**src/rtl/decode_hazard_stage.sv**
```systemverilog
// -----------------------------------------------------------------------------
// decode_hazard_stage
//   MIPS instruction-decode stage with ID/EX pipeline register.
//   - REG_COUNT-entry register file, write-through bypass, r0 hard-wired to 0
//   - main control decode (R-type, lw, sw, beq, addi; anything else is a nop)
//   - 16-bit immediate sign-extended to DATA_W
//   - load-use hazard detection: inserts a bubble and asks IF to hold
//   - flush squashes the instruction in decode (taken branch)
//
// Ports
//   clk, rst                  clock, synchronous active-high reset
//   wb_reg_write              writeback register-write enable
//   wb_write_reg_location     writeback destination register (REG_AW bits)
//   mem_wb_write_data         writeback data
//   if_id_instr, if_id_npc    instruction / next PC from IF/ID
//   flush                     squash the instruction in decode
//   hazard_stall              combinational hold request to IF
//   id_ex_wb                  {RegWrite, MemtoReg}
//   id_ex_mem                 {Branch, MemRead, MemWrite}
//   id_ex_execute             {RegDst, ALUOp[1:0], ALUSrc}
//   id_ex_npc                 registered next PC
//   id_ex_readdat1/2          registered rs / rt values
//   id_ex_sign_ext            sign-extended immediate
//   id_ex_instr_bits_*        full 5-bit rs / rt / rd fields for forwarding
// -----------------------------------------------------------------------------
module decode_hazard_stage #(
    parameter int DATA_W    = 32,
    parameter int REG_COUNT = 32,
    parameter int NPC_W     = 32,
    localparam int REG_AW   = $clog2(REG_COUNT)
) (
    input  logic              clk,
    input  logic              rst,
    input  logic              wb_reg_write,
    input  logic [REG_AW-1:0] wb_write_reg_location,
    input  logic [DATA_W-1:0] mem_wb_write_data,
    input  logic [31:0]       if_id_instr,
    input  logic [NPC_W-1:0]  if_id_npc,
    input  logic              flush,
    output logic              hazard_stall,
    output logic [1:0]        id_ex_wb,
    output logic [2:0]        id_ex_mem,
    output logic [3:0]        id_ex_execute,
    output logic [NPC_W-1:0]  id_ex_npc,
    output logic [DATA_W-1:0] id_ex_readdat1,
    output logic [DATA_W-1:0] id_ex_readdat2,
    output logic [DATA_W-1:0] id_ex_sign_ext,
    output logic [4:0]        id_ex_instr_bits_2521,
    output logic [4:0]        id_ex_instr_bits_2016,
    output logic [4:0]        id_ex_instr_bits_1511
);

    localparam logic [5:0] OP_RTYPE = 6'b000000;
    localparam logic [5:0] OP_LW    = 6'b100011;
    localparam logic [5:0] OP_SW    = 6'b101011;
    localparam logic [5:0] OP_BEQ   = 6'b000100;
    localparam logic [5:0] OP_ADDI  = 6'b001000;

    typedef struct packed {
        logic [1:0] wb;
        logic [2:0] mem;
        logic [3:0] ex;
    } ctrl_t;

    logic [DATA_W-1:0] regs [REG_COUNT];

    logic [5:0]        opcode;
    logic [4:0]        f_rs, f_rt, f_rd;
    logic [REG_AW-1:0] ra1, ra2;
    logic              wr_valid;
    logic [DATA_W-1:0] rd1, rd2;
    ctrl_t             ctrl;
    logic              uses_rt;

    assign opcode = if_id_instr[31:26];
    assign f_rs   = if_id_instr[25:21];
    assign f_rt   = if_id_instr[20:16];
    assign f_rd   = if_id_instr[15:11];
    assign ra1    = f_rs[REG_AW-1:0];
    assign ra2    = f_rt[REG_AW-1:0];

    // Writes to r0 are dropped, so a valid write never targets r0.
    assign wr_valid = wb_reg_write && (wb_write_reg_location != '0);

    // Read ports: r0 is zero, same-cycle write is bypassed, out-of-range
    // indices (non power-of-two REG_COUNT) read as zero.
    always_comb begin
        rd1 = '0;
        rd2 = '0;
        if (ra1 != '0) begin
            if (wr_valid && wb_write_reg_location == ra1) rd1 = mem_wb_write_data;
            else if (int'(ra1) < REG_COUNT)               rd1 = regs[ra1];
        end
        if (ra2 != '0) begin
            if (wr_valid && wb_write_reg_location == ra2) rd2 = mem_wb_write_data;
            else if (int'(ra2) < REG_COUNT)               rd2 = regs[ra2];
        end
    end

    always_comb begin
        ctrl = '0;
        unique case (opcode)
            OP_RTYPE: ctrl = '{wb: 2'b10, mem: 3'b000, ex: 4'b1100};
            OP_LW:    ctrl = '{wb: 2'b11, mem: 3'b010, ex: 4'b0001};
            OP_SW:    ctrl = '{wb: 2'b00, mem: 3'b001, ex: 4'b0001};
            OP_BEQ:   ctrl = '{wb: 2'b00, mem: 3'b100, ex: 4'b0010};
            OP_ADDI:  ctrl = '{wb: 2'b10, mem: 3'b000, ex: 4'b0001};
            default:  ctrl = '0;
        endcase
    end

    // Only R-type, sw and beq actually source rt; lw/addi overwrite it.
    assign uses_rt = (opcode == OP_RTYPE) || (opcode == OP_SW) || (opcode == OP_BEQ);

    // Load in EX whose destination feeds the instruction in decode. The bubble
    // clears MemRead, so this self-cancels after one cycle.
    assign hazard_stall = !rst && !flush && id_ex_mem[1] &&
                          (id_ex_instr_bits_2016 != 5'd0) &&
                          ((id_ex_instr_bits_2016 == f_rs) ||
                           ((id_ex_instr_bits_2016 == f_rt) && uses_rt));

    always_ff @(posedge clk) begin
        if (rst) begin
            for (int i = 0; i < REG_COUNT; i++) regs[i] <= '0;
        end else if (wr_valid && int'(wb_write_reg_location) < REG_COUNT) begin
            regs[wb_write_reg_location] <= mem_wb_write_data;
        end
    end

    always_ff @(posedge clk) begin
        if (rst) begin
            id_ex_wb              <= '0;
            id_ex_mem             <= '0;
            id_ex_execute         <= '0;
            id_ex_npc             <= '0;
            id_ex_readdat1        <= '0;
            id_ex_readdat2        <= '0;
            id_ex_sign_ext        <= '0;
            id_ex_instr_bits_2521 <= '0;
            id_ex_instr_bits_2016 <= '0;
            id_ex_instr_bits_1511 <= '0;
        end else begin
            // Bubble: controls only; data and fields still load.
            if (flush || hazard_stall) begin
                id_ex_wb      <= '0;
                id_ex_mem     <= '0;
                id_ex_execute <= '0;
            end else begin
                id_ex_wb      <= ctrl.wb;
                id_ex_mem     <= ctrl.mem;
                id_ex_execute <= ctrl.ex;
            end
            id_ex_npc             <= if_id_npc;
            id_ex_readdat1        <= rd1;
            id_ex_readdat2        <= rd2;
            id_ex_sign_ext        <= DATA_W'($signed(if_id_instr[15:0]));
            id_ex_instr_bits_2521 <= f_rs;
            id_ex_instr_bits_2016 <= f_rt;
            id_ex_instr_bits_1511 <= f_rd;
        end
    end

endmodule

```
**config.mk**
```make
export PLATFORM = asap7
export DESIGN_NAME = decode_hazard_stage
export DESIGN_NICKNAME = d
export VERILOG_FILES = /design/src/rtl/decode_hazard_stage.sv
export SDC_FILE = /design/constraint.sdc
export NUM_CORES = 2
export LEC_CHECK = 0
export ABC_AREA = 0
export BUFFER_PORTS_ARGS = -buffer_cell BUFx2_ASAP7_75t_R
export CORE_AREA = 1.2 1.2 44.6 44.8
export CORNER = WC
export CTS_CLUSTER_DIAMETER = 25
export DETAILED_ROUTE_END_ITERATION = 6
export DIE_AREA = 0 0 45.8 46
export PLACE_DENSITY_LB_ADDON = 0.1
export SYNTH_ARGS = -nofsm -noshare
export SYNTH_HDL_FRONTEND = slang
export SYNTH_SLANG_ARGS = --single-unit
```
**constraint.sdc**
```tcl
# times in ps, capacitances in fF
create_clock -name clk -period 610 [get_ports clk]
set_input_delay 30.5 -clock clk [delete_from_list [all_inputs] [get_ports clk]]
set_output_delay 30.5 -clock clk [all_outputs]
set_load 2 [all_outputs]
```
### Word level (Yosys, flattened, before mapping)

Memory sizes are Yosys's and may differ from the RTL's. A register that Yosys moved wholly into a read port is not among the register bits.
Cells that the tools add are included.

| operators by class | value |
|---|---|
| bitwise gates (word level) | 2 |
| equal/unequal tests | 6 |
| mux-type cells | 9 |
| reduce and logical (&&, ||, !) cells | 21 |

Operator list:

| kind | count |
|---|---|
| $pmux W9 S5 | 1 |
| $mux W32 | 1 |
| $reduce_or A32 Y1 | 1 |
| $reduce_bool A5 Y1 | 4 |
| $eq A6 B6 Y1 const B | 2 |
| $eq A5 B5 Y1 | 2 |
| $eq A6 B3 Y1 const B | 1 |
| $eq A6 B4 Y1 const B | 1 |
| $logic_and A1 B1 Y1 | 6 |
| $logic_not A6 Y1 | 1 |
| $mux W1 | 6 |
| $reduce_or A2 Y1 | 3 |
| $mux W5 | 1 |
| $logic_or A1 B1 Y1 | 4 |
| $logic_not A1 Y1 | 2 |
| $not A1 Y1 | 2 |

| storage, ports and cells | value |
|---|---|
| bits of input ports | 105 |
| register bits | 72 |
| word-level logic and storage cells | 47 |
| bits in writable memories | 1,024 |
| memories | 1 |

Memory list:

| memory | words | width | rd ports | clocked after memory_dff | wr ports | line | RTL |
|---|---|---|---|---|---|---|---|
| regs | 32 | 32 | 2 | 2 | 32 | 65 | `logic [DATA_W-1:0] regs [REG_COUNT];` |

### Logic depth before layout (Yosys ltp)

| depth | value |
|---|---|
| depth after elaboration | 8 |
| gate-level depth with buffers | 11 |
| gate-level depth less buffers | 6 |

### Worst setup path before layout

No wires, ideal clock.

| timing path | value |
|---|---|
| path kind | input-to-reg |
| from | in rst |
| to | mem regs[12][24] |
| stages on the path | 9 |
| library setup time | 28.3 ps |
| slack | 199.8 ps |
| arrival | 381.9 ps |
| cells stage by stage | BUFx3 > INVx2 > NAND2x1 > OR3x1 > OR4x1 > BUFx3 > BUFx3 > OAI21x1 > OA21x2 |

RTL lines:

| element | line | RTL |
|---|---|---|
| from (decl) | 33 | `input logic rst,` |
| to (decl) | 65 |  |

### Final worst setup path

| timing path | value |
|---|---|
| from | reg id_ex_instr_bits_2016[2] |
| to | out hazard_stall |

| on the way | value |
|---|---|
| word-level cells in the longest chain between the ends | 4 |

RTL lines:

| element | line | RTL |
|---|---|---|
| from (decl) | 49 | `output logic [4:0] id_ex_instr_bits_2016,` |
| from (signal assigned) | 158 | `id_ex_instr_bits_2016 <= f_rt;` |
| $eq A5 B5 Y1 | 120 | `((id_ex_instr_bits_2016 == f_rt) && uses_rt));` |
| $logic_and A1 B1 Y1 | 120 |  |
| $logic_or A1 B1 Y1 | 119 | `((id_ex_instr_bits_2016 == f_rs) \|\|` |
| $logic_and A1 B1 Y1 (*) | 118 | `(id_ex_instr_bits_2016 != 5'd0) &&` |
| to (decl) | 40 | `output logic hazard_stall,` |

Every way passes the cells marked *; elsewhere a longest branch is shown, timed or not.

==> run summary <==
Hold path depth - 2
Pre-CTS setup slack - 15.09 ps
H-tree Lvls - 3
Largest net degree at the start of global routing - 86
Fin worst setup slack - 45.53 ps
HPWL after DPL - 19300 µm
Warnings from Yosys - 1
Synthesized area - 935.2 µm²
Clock Sink Count - 1120
Num ports - 258
Worst Hold End - regs[16][18]
Worst skew pair latency - 139 ps
Grt total ovfl - 0
Ys flop type - DFFHQNx1
CTS buffer count - 69
Initial Util - 49.99%
Period Utilization, post-route - 92.54%
Cts repair resizes - 0
Worst Tran Pin Value - 296.1 ps
DRT antenna net count - 0
FF-to-FF setup slack - 110 ps
Max cap viols - 0
Fin crit period - 564.5 ps
R2R cell count - 7
Finish-stage setup viols - 0
# rows - 160
Final hold vios - 0
CP Class - reg -> out
Synth Instances - 7559
Routed vias - 74.86k
Post-Route Utilization - 52.44%
Routability Congestion - 0.6132
DRC marker count from the first detailed-route iteration - 1649
Clock slew at reported path FFs - 23 ps
Die width - 45.80 µm
Core area - 1871 µm²
Worst stage delay on the critical path - 114 ps
Pwr/cell area - 4175 nW/µm²
Vias in the first global route - 60.94k
Register area share after synthesis - 34.92%
Reg2reg end - id_ex_execute[2]
DR WL/cell - 3.817 µm
N_diodes - 0
Post-synth ARST share - 0%
Crit-path most repeated cell - OR4x1
Synth Register Bits - 1120
Worst Skew - 14.25 ps
RSZ-0062 raised after global routing - false
Cell taking the most area after synthesis - DFFHQNx1
Share of layout cells above drive strength 1 - 38.16%
Final wirelength - 30530 µm
Maximum VDD drop - 4801 µV
Status - finished clean
Crit path max-delay cell type - DFFHQNx1
Fmax - 1772 MHz
CP bufs+invs - 1
Nets - 7648
Clk root buf - BUFx16f
Area contributors post-synth - DFFHQNx1 (35%), OAI21x1 (12%), OA21x2 (11%), AO21x1 (6.5%), OA211x2 (6.0%)
CTS tree - done
Crit start category - register
Hold WC Path Type - in -> reg
First-pass GRT wire length - 41990 µm
Slew headroom - 7.455%
Max-slew violation count - 0
Setup total negative slack - 0 ps
Critical path arrival - 534 ps
DP Cell Count - 7624
Distinct cells, synth - 40
Min-delay src - mem_wb_write_data[18]
Leak - 14220 nW
Port Buffer Count - 257
DR pass1 iterations - 4
Hold_ws - 12.40 ps
Worst Path Required - 580 ps
Syn_nets - 7664
Worst-path fanout max - 4
Crit-path leading delay family - simple AND/OR/NAND/NOR gates
Die area - 2107 µm²
Mean Syn Cell Area - 0.1237 µm²
Via density - 9.361
Crit end category - output pin
Synth top area share - 34.92%
Tot GR Track Use - 16.64%
Instance count on the critical path - 5
Worst r2r src - id_ex_instr_bits_2016[2]
Die Y-Extent - 46 µm
CP Cell Sequence - XNOR2x2 -> OR4x1 -> OR4x1 -> AOI21x1 -> BUFx2
Largest buffer count on any clock path - 3
Post-route insts no fill - 7997
DRC viols - 0
Area Overhead vs Synth - 4.906%
final cells by class:
| class | instances | area [µm²] |
|---|---|---|
| multi-input combinational | 4933 | 509.0 |
| clock buffer | 110 | 36.26 |
| sequential | 1120 | 326.6 |
| tap | 401 | 11.69 |
| fill | 9418 | 889.8 |
| inverter | 608 | 26.96 |
| clock inverter | 14 | 1.633 |
| timing repair buffer | 811 | 68.99 |
routing by layer:
metal  vias to the layer above  share of wire, %  wire length (µm)  global-route usage [%]
M1                       26087                 -                 -                       -
M2                       42244                36             11080                   39.77
M3                        5857                48             14570                   33.81
M4                         654                13              4026                   4.472
M5                          17               2.7               812                   2.959
M6                           2             0.066                20                0.002891
M7                           -             0.062                19                 0.09173
registers in the layout, summed over array words and instances, names as in the netlist:
name	cells
id_ex_readdat2	32
id_ex_sign_ext	16
id_ex_instr_bits_2521	5
id_ex_execute	3
id_ex_wb	2
id_ex_mem	1
id_ex_npc	32
id_ex_instr_bits_2016	5
id_ex_readdat1	32
regs	992
worst max path at each step:
| stage | start | end |
|---|---|---|
| 2_1_floorplan | rst | regs[12][24] |
| 3_3_place_gp | if_id_instr[16] | id_ex_readdat2[18] |
| 3_5_place_dp | if_id_instr[16] | id_ex_readdat2[23] |
| 4_1_cts | id_ex_instr_bits_2016[2] | hazard_stall |
| 5_1_grt | id_ex_instr_bits_2016[2] | hazard_stall |
| 6_report | id_ex_instr_bits_2016[2] | hazard_stall |
cells in the final DEF, fill, tap and decap left out, types with 5 or more instances in the layout:
| cell | instances |
|---|---|
| AO33x2 | 5 |
| OR4x1 | 72 |
| BUFx4f | 13 |
| BUFx3 | 62 |
| AND5x1 | 53 |
| BUFx24 | 68 |
| AO22x1 | 51 |
| OAI21x1 | 928 |
| NOR2x1 | 130 |
| AO32x1 | 64 |
| BUFx2 | 625 |
| OA21x2 | 981 |
| BUFx6f | 89 |
| BUFx8 | 5 |
| XOR2x2 | 8 |
| OR2x2 | 13 |
| AOI22x1 | 117 |
| BUFx5 | 45 |
| AO21x1 | 691 |
| BUFx16f | 9 |
| NAND2x1 | 551 |
| XNOR2x2 | 9 |
| AOI221x1 | 12 |
| OA211x2 | 483 |
| AND2x2 | 432 |
| BUFx10 | 5 |
| AO221x1 | 63 |
| DFFHQNx1 | 1120 |
| NAND2x2 | 12 |
| INVx1 | 600 |
| OR3x1 | 214 |
| AND3x1 | 18 |
| INVx3 | 10 |
worst register-to-register path, delay by kind of cell (launching register included):
kind                      cells  stage delay, ps
and+or+nand+nor               4             246
DFF                           1             114
xor gates and xnor gates      1              71
AOI/OAI and AO/OA             1              29
buffers and inverters         1              28
cells by family (layout without fill, tap and decap cells):
group / count (synthesis) / count (layout) / synth area share (%)
DFF: 1120 / 1120 / 34.92
AOI/OAI and AO/OA: 3397 / 3397 / 39.46
and+or+nand+nor: 1516 / 1516 / 14.62
buffers and inverters: 1506 / 1543 / 10.66
xor gates and xnor gates: 20 / 20 / 0.3477
per-stage QoR:
step | cell area, µm² | power (mW)
6_report | 981.1 | 4.096
5_1_grt | 981.1 | 4.164
4_1_cts | 981.1 | 4.082
3_5_place_dp | 925.1 | 2.418
3_3_place_gp | 925.1 | 2.417
2_1_floorplan | 935.2 | 2.313
where the power goes:
group          leakage [nW]  internal, mW  switching, mW
clock                   822          1.04          0.655
sequential             2870          1.76         0.0300
combinational         10500         0.253          0.336
cells in the mapped netlist, types with 63 or more instances:
cell type and n:
NOR2x1 130, DFFHQNx1 1120, OA21x2 981, AO221x1 63, BUFx3 169, OA211x2 483
INVx1 601, OR4x1 72, OAI21x1 928, OR3x1 214, BUFx2 669, AO32x1 64
AND2x2 432, AO21x1 691, AOI22x1 117, NAND2x1 551
timing repair:
item,4_1_cts,5_1_grt
hold buffers,249,0
setup buffers,0,0
endpoints found under the hold margin,617,0
setup endpoints to repair,0,0
Power figures use the tool's default switching activity.
